File: src/rtl/ps2_key_ctrl.sv
// PS/2 scan-code consumer: pops bytes from the keyboard receiver FIFO,
// decodes make / break (F0) / extended (E0) sequences and tracks the held key.
module ps2_key_ctrl #(
  parameter int GAP_CYCLES = 2,
  parameter int COUNT_W    = 8
) (
  input  logic               clk,
  input  logic               clr,
  input  logic               ready,
  input  logic [7:0]         data,
  input  logic               overflow,
  output logic               nextdata_n,
  output logic [7:0]         key_code,
  output logic               key_ext,
  output logic               key_valid,
  output logic               new_key,
  output logic [COUNT_W-1:0] press_count,
  output logic               ovf_seen
);

  typedef enum logic [1:0] {IDLE, POP, GAP} state_t;

  localparam logic [3:0] GAP_LAST = 4'(GAP_CYCLES - 1);

  state_t             state_q, state_d;
  logic [3:0]         cnt_q, cnt_d;
  logic               nextdata_n_q, nextdata_n_d;
  logic [7:0]         key_code_q, key_code_d;
  logic               key_ext_q, key_ext_d;
  logic               key_valid_q, key_valid_d;
  logic               new_key_q, new_key_d;
  logic [COUNT_W-1:0] press_count_q, press_count_d;
  logic               ovf_seen_q, ovf_seen_d;
  logic               brk_pend_q, brk_pend_d;
  logic               ext_pend_q, ext_pend_d;
  logic               match;

  // Incoming byte refers to the key currently being tracked (same code and prefix).
  assign match = key_valid_q && (data == key_code_q) && (ext_pend_q == key_ext_q);

  // Next-state logic: handshake sequencing plus scan-code decode on each captured byte.
  always_comb begin
    state_d       = state_q;
    cnt_d         = cnt_q;
    key_code_d    = key_code_q;
    key_ext_d     = key_ext_q;
    key_valid_d   = key_valid_q;
    new_key_d     = 1'b0;
    press_count_d = press_count_q;
    ovf_seen_d    = ovf_seen_q | overflow;
    brk_pend_d    = brk_pend_q;
    ext_pend_d    = ext_pend_q;

    case (state_q)
      IDLE: begin
        if (ready) begin
          state_d = POP;
          if (data == 8'hE0) begin
            ext_pend_d = 1'b1;
          end else if (data == 8'hF0) begin
            brk_pend_d = 1'b1;
          end else begin
            brk_pend_d = 1'b0;
            ext_pend_d = 1'b0;
            if (brk_pend_q) begin
              // Release: only a release of the tracked key drops key_valid.
              if (match) key_valid_d = 1'b0;
            end else if (!match) begin
              // Fresh make; a matching make is typematic repeat and is ignored.
              key_code_d    = data;
              key_ext_d     = ext_pend_q;
              key_valid_d   = 1'b1;
              new_key_d     = 1'b1;
              press_count_d = press_count_q + COUNT_W'(1);
            end
          end
        end
      end
      POP: begin
        state_d = GAP;
        cnt_d   = 4'd0;
      end
      GAP: begin
        // Hold off so the receiver's pointer and ready flag settle after the pop.
        if (cnt_q == GAP_LAST) state_d = IDLE;
        else                   cnt_d   = cnt_q + 4'd1;
      end
      default: state_d = IDLE;
    endcase

    // Registered pop strobe: low exactly while the FSM sits in POP.
    nextdata_n_d = (state_d != POP);
  end

  // State register with synchronous clear.
  always_ff @(posedge clk) begin
    if (clr) begin
      state_q       <= IDLE;
      cnt_q         <= 4'd0;
      nextdata_n_q  <= 1'b1;
      key_code_q    <= 8'h00;
      key_ext_q     <= 1'b0;
      key_valid_q   <= 1'b0;
      new_key_q     <= 1'b0;
      press_count_q <= '0;
      ovf_seen_q    <= 1'b0;
      brk_pend_q    <= 1'b0;
      ext_pend_q    <= 1'b0;
    end else begin
      state_q       <= state_d;
      cnt_q         <= cnt_d;
      nextdata_n_q  <= nextdata_n_d;
      key_code_q    <= key_code_d;
      key_ext_q     <= key_ext_d;
      key_valid_q   <= key_valid_d;
      new_key_q     <= new_key_d;
      press_count_q <= press_count_d;
      ovf_seen_q    <= ovf_seen_d;
      brk_pend_q    <= brk_pend_d;
      ext_pend_q    <= ext_pend_d;
    end
  end

  assign nextdata_n  = nextdata_n_q;
  assign key_code    = key_code_q;
  assign key_ext     = key_ext_q;
  assign key_valid   = key_valid_q;
  assign new_key     = new_key_q;
  assign press_count = press_count_q;
  assign ovf_seen    = ovf_seen_q;

endmodule

File: config.mk
export PLATFORM = asap7
export DESIGN_NAME = ps2_key_ctrl
export DESIGN_NICKNAME = d
export VERILOG_FILES = /design/src/rtl/ps2_key_ctrl.sv
export SDC_FILE = /design/constraint.sdc
export NUM_CORES = 1
export LEC_CHECK = 0
export ABC_AREA = 0
export BUFFER_PORTS_ARGS = -buffer_cell BUFx4_ASAP7_75t_R
export CAP_MARGIN = 20
export CORE_MARGIN = 1
export CORE_UTILIZATION = 55
export CORNER = BC
export CTS_BUF_LIST = BUFx8_ASAP7_75t_R
export CTS_CLUSTER_SIZE = 16
export DETAILED_ROUTE_END_ITERATION = 10
export PLACE_DENSITY = 0.77
export SLEW_MARGIN = 15
export SYNTH_ARGS = -nofsm -noshare
export SYNTH_HDL_FRONTEND = slang
export SYNTH_SLANG_ARGS = --single-unit
export TNS_END_PERCENT = 5
File: constraint.sdc
# times in ps, capacitances in fF
create_clock -name clk -period 610 [get_ports clk]
set_input_delay 122 -clock clk [delete_from_list [all_inputs] [get_ports clk]]
set_output_delay 122 -clock clk [all_outputs]
set_load 1 [all_outputs]
After elaboration in Yosys (flattened, before gate mapping)

Index checks and enable logic that the tools add are counted.

Input bits: 12
Word-level logic and storage cells: 54
Memories kept: 0
Bits in read-only memories: 0
Flip-flop bits (word level): 29
Output and inout bits: 21
Bits in writable memories: 0
Bits in latches: 0

Reductions and logical operators: 10
Order comparisons: 0
Equality and inequality tests: 12
Bitwise operators: 7
Multipliers: 0
Shift operators: 0
Div/mod/pow operators: 0
Add/subtract/negate cells: 2
Mux-type cells: 12

Operator list:

| kind                  | count |
|---|---|
| $eq A8 B8 Y1 const B  | 2 |
| $reduce_and A6 Y1     | 2 |
| $add A8 B1 Y8 const B | 1 |
| $eq A8 B8 Y1          | 1 |
| $pmux W4 S2           | 1 |
| $mux W1               | 7 |
| $ne A2 B2 Y1 const B  | 3 |
| $not A1 Y1            | 6 |
| $pmux W2 S3           | 1 |
| $reduce_and A3 Y1     | 2 |
| $reduce_or A6 Y1      | 1 |
| $add A4 B1 Y4 const B | 1 |
| $eq A4 B1 Y1 const B  | 1 |
| $mux W2               | 2 |
| $mux W4               | 1 |
| $ne A2 B1 Y1 const B  | 2 |
| $eq A2 B1 Y1 const B  | 1 |
| $eq A2 B2 Y1 const B  | 1 |
| $logic_and A1 B1 Y1   | 2 |
| $logic_not A2 Y1      | 1 |
| $reduce_and A2 Y1     | 1 |
| $reduce_bool A2 Y1    | 1 |
| $eq A1 B1 Y1          | 1 |
| $or A1 B1 Y1          | 1 |

Depth between registers and ports, before layout

Gate-level depths: netlist of the first run.

Word-level depth: 5
Depth in mapped cells: 8
Mapped depth without buffers: 5

Worst setup path after synthesis of the first run

Ideal clock, no wire load.

Kind: input -> register
Start point: input port data[4]
End point: register press_count_q[2] (netlist: press_count[2])
Data required time: 594.8 ps
Slack: 315.0 ps
Stages: 8
Path buffers: 3
Data arrival time: 279.8 ps
Setup time: 15.2 ps
Cell sequence: BUFx6f > AO21x1 > OR5x1 > OR5x1 > BUFx6f > NAND2x2 > BUFx6f > OA211x2

Longest elaborated chain between the ends: 5
Elaborated cells between the ends (all ways): 9
Those cells by class: 3 x eq/ne; 3 x bitwise; 3 x reduce/logical

Ends and longest elaborated chain:

| item                                   | line | source |
|---|---|---|
| start, declared                        | 10   | `input logic [7:0] data,` |
| $eq A8 B8 Y1                           | 39   | `assign match = key_valid_q && (data == key_code_q) && (ext_pend_q == key_ext_q);` |
| $logic_and A1 B1 Y1 (2 in series)      | 39   |  |
| $not A1 Y1 (no source line)            | n/a  |  |
| $reduce_and A6 Y1 (no source line) (*) | n/a  |  |
| end signal, assigned                   | 117  | `press_count_q <= press_count_d;` |
| end, declared                          | 32   | `logic [COUNT_W-1:0] press_count_q, press_count_d;` |

Mark *: on every way between the ends. The rest lies on a longest branch, timed or not.
A chain may end at the register's enable or synchronous reset.

Worst setup path after layout of the first run

Ends and elaborated chain as after synthesis.

==> out/metrics.csv, run 1 <==
stage,metric,value,unit
yosys,ys flop type,DFFHQNx1,
die,# rows,23,
worst_setup_path,worst r2r src,key_code[4],
worst_setup_path,Critical Path RT,636,ps
die,initial core utilization,57.3,%
sta,unrepaired setup endpoints after global routing,false,
worst_hold_path,Hold EP,press_count[0],
global_route,largest net degree at the start of global routing,23,
clock_tree,clock buffer depth,2,
global_route,GR Overflow Total,0,
worst_setup_path,R2R Path End,press_count[2],
sta,Tcrit/Tclk final,52.0,%
routing,wire length on M3,222,um
routing,WL M4,42,um
die,Die Area,70.5,sq um
sta,Tmin final,317,ps
worst_setup_path,WP depth,6,
worst_setup_path,CP endpoint kind,flip-flop,
die,CORE AREA,39.2,sq um
global_route,first-pass GRT wire length,730,um
routing,Iter 0 DRT Violations,31,
worst_setup_path,CP max-delay cell,OR5x1,
worst_setup_path,worst-path cell chain,BUFx4 > AO21x1 > OR5x1 > OR5x1 > NAND2x2 > OA211x2,
clock_tree,Resize count post-CTS,0,
sta,"Slew Viols, Final",0,
die,Die Ht,8.40,um
worst_setup_path,worst path bufs/invs,1,
worst_setup_path,worst-path maximum fanout,20,
worst_setup_path,Setup CP Type,input pin to flip-flop,
worst_setup_path,CP top delay family,simple AND/OR/NAND/NOR gates,
power,VDD IR max,2.68,mV
clock_tree,Skew-Pair Late Insertion Delay,35,ps
worst_hold_path,worst hold path depth,1,
yosys,Syn Std Cell Area,22.5,sq um
yosys,Synth area leader,DFFHQNx1,
clock_tree,CTS buffer count,5,
sta,Worst Tran Pin Value,119,ps
clock_tree,root buf cell,BUFx8,
worst_setup_path,crit path DAT,344,ps
yosys,Syn Area/Cell,0.124,sq um
sta,PnR worst setup slack,293,ps
yosys,Synth top area share,37.6,%
routing,DR DRC count,0,
yosys,register bit total from synthesis,29,
yosys,"count leader, synth",INVx1,
worst_hold_path,hold_sp,press_count[0],
routing,Avg WL per Cell,1.72,um
yosys,"Net Count, Synth",194,
yosys,register area share after synthesis,37.6,%
sta,# setup viols final,0,
routing,post-route antenna net violation count,0,
routing,drt pass-1 iters,4,
clock_tree,Post-CTS Hold Buffers,0,
finish,area grow syn2layout,21.4,%
run_status,status,completed,
sta,skew final,1.53,ps
clock_tree,CTS tree,done,
yosys,synth cell count leaders,"INVx1 (35), DFFHQNx1 (29), AO21x1 (18)",
sta,Final Hold Viols,0,
sta,setup TNS,0,ps
clock_tree,CTS Sinks,29,
placement,Port Buffers,32,
routing,drt via density,6.88,
finish,share of layout cells above drive strength 1,33.0,%
worst_setup_path,"Largest stage delay, worst path",78,ps
yosys,synthesized netlist cell count,182,
yosys,Yosys cell types,30,
placement,routability congestion estimate,0.518,
yosys,Syn. warnings,1,
worst_setup_path,Crit path top cell by count,OR5x1,
routing,Vias,1776,
worst_setup_path,Worst setup SP type,input pin,
worst_hold_path,hold crit path type,flip-flop to flip-flop,
power,static leakage,16.5,nW
finish,fill count,230,
clock_tree,Post-CTS Setup Repair Bufs,0,
yosys,Area contributors post-synth,"DFFHQNx1 (38%), OA211x2 (7.8%), AO21x1 (7.0%)",
global_route,vias in the first global route,1740,
worst_setup_path,r2r setup slk,349,ps
sta,fmax,3150,MHz
worst_setup_path,worst reg-to-reg path cell count,5,
job,MaxCap Viol Count,0,
routing,WL final,443,um
routing,wl on M2,160,um
die,# IOs,33,
finish,layout net count,224,
clock_tree,clock transition at the registers of the reported paths,10,ps
die,die width,8.40,um
finish,n_diodes,0,
sta,worst rel slew slack,63.0,%
clock_tree,htree depth,2,
global_route,overall routing resource usage,8.15,%
placement,post-DP HPWL,334,um
yosys,post-synthesis async set-or-reset flop share,0,%
sta,worst hold slack,41.0,ps
placement,dpl ws,252,ps
power,cell area power density,7070,nW/um^2
[per-layer routing]
metal	up-vias	share of wire, %	GRT usage (%)
M1	704	-	-
M2	930	36	17.4
M3	117	50	16.6
M4	25	9.5	3.00
M5	0	3.8	2.77
M6	0	0	0
M7	-	0	0
[sequential cells by signal (all words and copies together), names as in the netlist, 2 cells and up]
signal,flops
cnt_q,4
state_q,2
key_code,8
press_count,8
[report_power, final]
part           switching [mW]  internal (mW)  leakage [nW]
combinational          0.0170         0.0223          10.9
clock                  0.0248         0.0447         0.930
sequential            0.00555         0.0787          4.68
[worst max-delay path by stage]
stage	start	endpoint	slack [ps]
6_report	data[4]	press_count[2]	293
5_1_grt	data[4]	press_count[2]	289
4_1_cts	data[4]	press_count[2]	294
3_5_place_dp	data[4]	press_count[2]	252
3_3_place_gp	data[4]	press_count[3]	257
2_1_floorplan	data[4]	press_count[2]	315
[stage by stage]
| stage | utilization (%) | instances | cell area (sq um) | total power, mW |
|---|---|---|---|---|
| CTS | 69.6 | 258 | 27.3 | 0.194 |
| detailed placement | 66.8 | 251 | 26.2 | 0.126 |
| global placement | 66.8 | 251 | 26.2 | 0.125 |
| floorplan | - | 182 | 22.5 | 0.114 |
| global route | 69.6 | 258 | 27.3 | 0.198 |
| finish | 69.6 | 258 | 27.3 | 0.193 |
[kinds of logic (layout without fill, tap and decap cells)]
group,count (synthesis),count (layout),synth area share [%]
buffers and inverters,44,74,10.8
AOI/OAI and AO/OA,54,54,27.1
xor gates and xnor gates,2,2,1.43
and+or+nand+nor,53,53,23.1
DFF,29,29,37.6
[cell type report]
cell class	instances	area, sq um	share of cell area, %
clock inverters	1	0.0437	0.160
flip-flops and latches	29	8.46	31.0
repair buffers	32	3.27	12.0
well taps	46	1.34	4.91
clock buffers	6	1.05	3.84
multi-input cells	109	11.6	42.6
inverters	35	1.53	5.61
[cell usage in the layout, fill, tap and decap left out]
cell	count
NAND2x1	9
AND4x1	3
OR5x1	6
DFFHQNx1	29
BUFx8	6
OR4x1	4
OAI22x1	3
OR3x1	6
AOI21x1	7
NOR3x1	1
AND2x2	4
AO22x1	1
NOR2x1	2
NAND2x2	1
BUFx4	32
AND3x1	8
OA21x2	3
OA211x2	15
INVx1	36
OAI21x1	1
AND5x1	5
XOR2x2	2
AOI221x1	1
OA22x2	3
AO21x1	18
AND3x2	1
AO221x1	1
AOI211x1	1
OR2x2	3
Note: power is estimated with default switching activity, not from simulation.
==> inputs of run 2 (changes only) <==
==> constraint.sdc (replaced) <==
# times in ps, capacitances in fF
create_clock -name clk -period 300 [get_ports clk]
set_input_delay 60 -clock clk [delete_from_list [all_inputs] [get_ports clk]]
set_output_delay 60 -clock clk [all_outputs]
set_load 1 [all_outputs]
==> out/metrics.csv, run 2 (synthesized netlist as in run 1, its figures left out) <==
stage,metric,value,unit
power,static leakage,16.7,nW
routing,WL final,438,um
worst_setup_path,"Largest stage delay, worst path",57,ps
sta,Tcrit/Tclk final,77.2,%
sta,"Slew Viols, Final",0,
worst_setup_path,R2R Path End,press_count[3],
worst_setup_path,worst setup path end,press_count[3],
sta,# setup viols final,0,
worst_setup_path,WP depth,6,
clock_tree,Post-CTS Setup Repair Bufs,0,
worst_setup_path,Critical Path RT,333,ps
power,cell area power density,14000,nW/um^2
global_route,vias in the first global route,1690,
sta,unrepaired setup endpoints after global routing,false,
clock_tree,Skew-Pair Late Insertion Delay,35,ps
worst_setup_path,CP max-delay cell,OR5x1,
finish,"commonest non-fill, non-tap cell in the layout",INVx1,
clock_tree,CTS Sinks,29,
global_route,first-pass GRT wire length,720,um
die,CORE AREA,39.2,sq um
placement,routability congestion estimate,0.519,
sta,PnR worst setup slack,68.3,ps
worst_setup_path,r2r setup slk,68,ps
placement,post-DP HPWL,329,um
routing,Avg WL per Cell,1.68,um
global_route,overall routing resource usage,8.06,%
power,Pwr Total,0.384,mW
die,# IOs,33,
placement,dpl ws,32.8,ps
finish,layout net count,225,
die,die width,8.40,um
die,# rows,23,
sta,fmax,4320,MHz
worst_setup_path,CP top delay family,simple AND/OR/NAND/NOR gates,
sta,Tmin final,232,ps
finish,share of layout cells above drive strength 1,33.6,%
worst_setup_path,CP endpoint kind,flip-flop,
run_status,status,completed,
worst_setup_path,Worst setup SP type,flip-flop,
worst_setup_path,worst-path maximum fanout,12,
placement,Port Buffers,32,
worst_setup_path,worst reg-to-reg path cell count,6,
worst_setup_path,worst-path cell chain,AO21x1 > OR5x1 > OR5x1 > BUFx6f > AO21x1 > OA211x2,
routing,Vias,1763,
routing,drt pass-1 iters,2,
finish,n_diodes,0,
sta,setup TNS,0,ps
worst_hold_path,worst hold path depth,1,
worst_setup_path,Setup CP Type,flip-flop to flip-flop,
clock_tree,clock transition at the registers of the reported paths,10,ps
worst_hold_path,hold crit path type,flip-flop to flip-flop,
worst_setup_path,CP Launch Point,key_code[4],
sta,Worst Tran Pin Value,97.4,ps
clock_tree,Resize count post-CTS,0,
global_route,largest net degree at the start of global routing,23,
die,Die Ht,8.40,um
finish,Final Util,69.8,%
clock_tree,CTS buffer count,5,
routing,Iter 0 DRT Violations,53,
sta,Final Hold Viols,0,
clock_tree,Post-CTS Hold Buffers,0,
sta,worst rel slew slack,69.6,%
die,Die Area,70.5,sq um
power,VDD IR max,4.50,mV
die,initial core utilization,57.3,%
finish,area grow syn2layout,21.8,%
worst_setup_path,worst path bufs/invs,1,
worst_setup_path,crit path DAT,264,ps
finish,most frequent cells in the layout,"INVx1 (36), BUFx4 (32), DFFHQNx1 (29)",
sta,skew final,1.63,ps
routing,DR DRC count,0,
global_route,GR Overflow Total,0,
worst_setup_path,worst r2r src,key_code[4],
finish,fill count,223,
routing,post-route antenna net violation count,0,
clock_tree,root buf cell,BUFx8,
clock_tree,clock buffer depth,2,
job,MaxCap Viol Count,0,
routing,drt via density,6.78,
clock_tree,CTS tree,done,
clock_tree,htree depth,2,
-- run 2: worst reg2reg max path, stage by stage, from the launching register on --
cell	delay (ps)
DFFHQNx1	49
AO21x1	21
OR5x1	32
OR5x1	57
BUFx6f	27
AO21x1	19
OA211x2	25
-- run 2: area by class of cell --
cell class                      count  area, sq um  area share [%]
Multi-Input combinational cell    109         11.6            42.4
Sequential cell                    29         8.46            30.9
Timing Repair Buffer               33         3.41            12.5
Inverter                           35         1.53            5.59
Tap cell                           46         1.34            4.90
Clock buffer                        5        0.875            3.19
Clock inverter                      3        0.160           0.585
-- run 2: routing by layer --
metal	wire (um)	part of all wire [%]	track usage (%)
M3	216	49	16.5
M7	0	0	0
M6	0	0	0
M2	161	37	16.5
M4	38	8.7	3.24
M5	22	5.0	3.15
-- run 2: where the power goes --
group	switching, mW	leakage [nW]	internal, mW	total (mW)
Combinational	0.0346	11.2	0.0455	0.0800
Clock	0.0544	0.843	0.0781	0.133
Sequential	0.0113	4.68	0.160	0.171
Total	0.100	16.7	0.283	0.384
-- run 2: per-stage QoR --
stage	instance area, sq um	hold WS [ps]	instances
2_1_floorplan	22.5	38.7	182
3_3_place_gp	26.4	41.1	252
3_5_place_dp	26.4	41.0	252
4_1_cts	27.4	41.2	260
5_1_grt	27.4	41.5	260
6_report	27.4	41.7	260
-- run 2: worst min-delay path by stage --
stage / from / to / slack, ps
6_report: press_count[0] / press_count[0] / 42
5_1_grt: clr / state_q[1] / 41
4_1_cts: clr / cnt_q[3] / 41
3_5_place_dp: press_count[0] / press_count[0] / 41
3_3_place_gp: press_count[0] / press_count[0] / 41
2_1_floorplan: press_count[0] / press_count[0] / 39
==> inputs of run 3 (changes only) <==
--- a/config.mk
+++ b/config.mk
@@ -9,7 +9,7 @@
 export BUFFER_PORTS_ARGS = -buffer_cell BUFx4_ASAP7_75t_R
 export CAP_MARGIN = 20
 export CORE_MARGIN = 1
-export CORE_UTILIZATION = 55
+export CORE_UTILIZATION = 52
 export CORNER = BC
 export CTS_BUF_LIST = BUFx8_ASAP7_75t_R
 export CTS_CLUSTER_SIZE = 16
==> constraint.sdc (replaced) <==
# times in ps, capacitances in fF
create_clock -name clk -period 210 [get_ports clk]
set_input_delay 42 -clock clk [delete_from_list [all_inputs] [get_ports clk]]
set_output_delay 42 -clock clk [all_outputs]
set_load 1 [all_outputs]
==> out/metrics.csv, run 3 (synthesized netlist as in run 1, its figures left out) <==
stage,metric,value,unit
global_route,GR Overflow Total,0,
global_route,first-pass GRT wire length,787,um
routing,drt via density,6.59,
worst_setup_path,R2R Path End,key_code[2],
sta,"Slew Viols, Final",0,
sta,Tcrit/Tclk final,99.4,%
worst_setup_path,Critical Path RT,243,ps
worst_setup_path,worst r2r src,key_code[4],
power,clock power share,34.4,%
die,CORE AREA,42.3,sq um
worst_setup_path,CP max-delay cell,DFFHQNx2,
die,# IOs,33,
worst_setup_path,CP top delay family,simple AND/OR/NAND/NOR gates,
routing,Vias,1877,
worst_setup_path,crit path DAT,242,ps
finish,Final Util,69.9,%
finish,share of layout cells above drive strength 1,40.9,%
die,# rows,24,
finish,n_diodes,0,
worst_setup_path,r2r setup slk,1,ps
routing,drt pass-1 iters,2,
finish,fill count,243,
die,Die Area,73.6,sq um
placement,post-DP HPWL,367,um
power,Comb power frac,24.0,%
power,Flop pwr share,41.6,%
finish,area grow syn2layout,31.5,%
global_route,vias in the first global route,1846,
power,VDD IR max,4.91,mV
power,sw frac,26.9,%
worst_setup_path,"Largest stage delay, worst path",50,ps
worst_setup_path,worst path bufs/invs,1,
routing,Iter 0 DRT Violations,20,
finish,FF+latch area,8.47,sq um
clock_tree,root buf cell,BUFx8,
die,die width,8.58,um
sta,Final Hold Viols,0,
worst_setup_path,CP endpoint kind,flip-flop,
placement,Port Buffers,32,
routing,post-route antenna net violation count,0,
clock_tree,Post-CTS Hold Buffers,0,
worst_hold_path,hold crit path type,input pin to flip-flop,
finish,post-route cell area,29.6,sq um
sta,fmax,4790,MHz
power,internal power,0.422,mW
run_status,status,completed,
finish,area of the multi-input gates,11.6,sq um
finish,"commonest non-fill, non-tap cell in the layout",INVx1,
clock_tree,clock transition at the registers of the reported paths,11,ps
clock_tree,CTS buffer count,5,
sta,worst rel slew slack,75.6,%
sta,Worst Tran Pin Value,78.2,ps
sta,skew final,1.55,ps
worst_setup_path,Worst setup SP type,flip-flop,
power,Psw,0.155,mW
clock_tree,CTS tree,done,
placement,routability congestion estimate,0.516,
finish,most frequent cells in the layout,"INVx1 (35), BUFx4 (32), DFFHQNx1 (28)",
worst_hold_path,hold_sp,clr,
placement,placed inst area,28.5,sq um
clock_tree,clock buffer depth,2,
sta,unrepaired setup endpoints after global routing,false,
die,initial core utilization,53.1,%
routing,DR DRC count,0,
sta,Tmin final,209,ps
sta,# setup viols final,0,
worst_setup_path,worst-path cell chain,AO21x1 > OR5x1 > OR5x1 > BUFx6f > AO21x1 > OA211x2,
clock_tree,CTS Sinks,29,
finish,layout net count,248,
power,static leakage,18.8,nW
clock_tree,htree depth,2,
worst_hold_path,worst hold path depth,2,
worst_setup_path,worst reg-to-reg path cell count,6,
worst_hold_path,Hold EP,cnt_q[3],
global_route,largest net degree at the start of global routing,17,
global_route,overall routing resource usage,8.19,%
routing,Avg WL per Cell,1.67,um
clock_tree,Skew-Pair Late Insertion Delay,35,ps
job,MaxCap Viol Count,0,
worst_setup_path,Setup CP Type,flip-flop to flip-flop,
routing,WL final,477,um
die,Die Ht,8.58,um
power,cell area power density,19500,nW/um^2
worst_setup_path,worst-path maximum fanout,13,
run 3: worst max path at each step:
stage                           start             end  slack [ps]  cells past startpoint
after floorplan           key_code[2]     key_code[0]           2                      7
after global placement        data[7]  press_count[2]         -12                      7
after detailed placement      data[7]  press_count[3]         -14                      7
after CTS                 key_code[4]  press_count[3]           3                      6
after global routing      key_code[4]     key_code[3]         0.2                      6
final                     key_code[4]     key_code[2]           1                      6
run 3: area by class of cell:
type	count	area share (%)
inverters	35	5.17
multi-input cells	109	39.3
clock inverters	3	0.690
repair buffers	56	18.5
clock buffers	5	2.96
well taps	48	4.73
flip-flops and latches	29	28.6
run 3: timing repair:
action | in CTS | in global routing
resized for setup | 0 | 1
setup buffers | 0 | 0
endpoints found under the setup margin | 0 | 4
run 3: power by group through the flow:
stage	combinational, mW	clock, mW	sequential, mW
after detailed placement	0.139	0	0.246
after global routing	0.145	0.206	0.241
after CTS	0.139	0.200	0.240
final	0.139	0.198	0.240
after global placement	0.137	0	0.245
after floorplan	0.0830	0	0.248
run 3: layer usage:
| layer | GRT usage, % | wire (um) |
|---|---|---|
| M7 | 0 | 0 |
| M6 | 0 | 0 |
| M5 | 3.05 | 21 |
| M4 | 3.35 | 46 |
| M3 | 16.8 | 238 |
| M2 | 16.4 | 172 |
run 3: worst reg2reg max path: stages, from the launching register on:
cell and delay (ps):
DFFHQNx2 50, AO21x1 19, OR5x1 29, OR5x1 42, BUFx6f 22, AO21x1 20, OA211x2 25
run 3: metrics by stage:
stage	power, mW	setup WS, ps	hold WS [ps]	cells	TNS [ps]
final	0.578	1.18	23.2	285	0
after global routing	0.591	0.169	23.4	285	0
after CTS	0.579	3.27	23.0	285	0
after detailed placement	0.385	-13.8	41.5	277	-158
after global placement	0.382	-11.8	40.7	277	-127
after floorplan	0.331	1.70	38.7	182	0
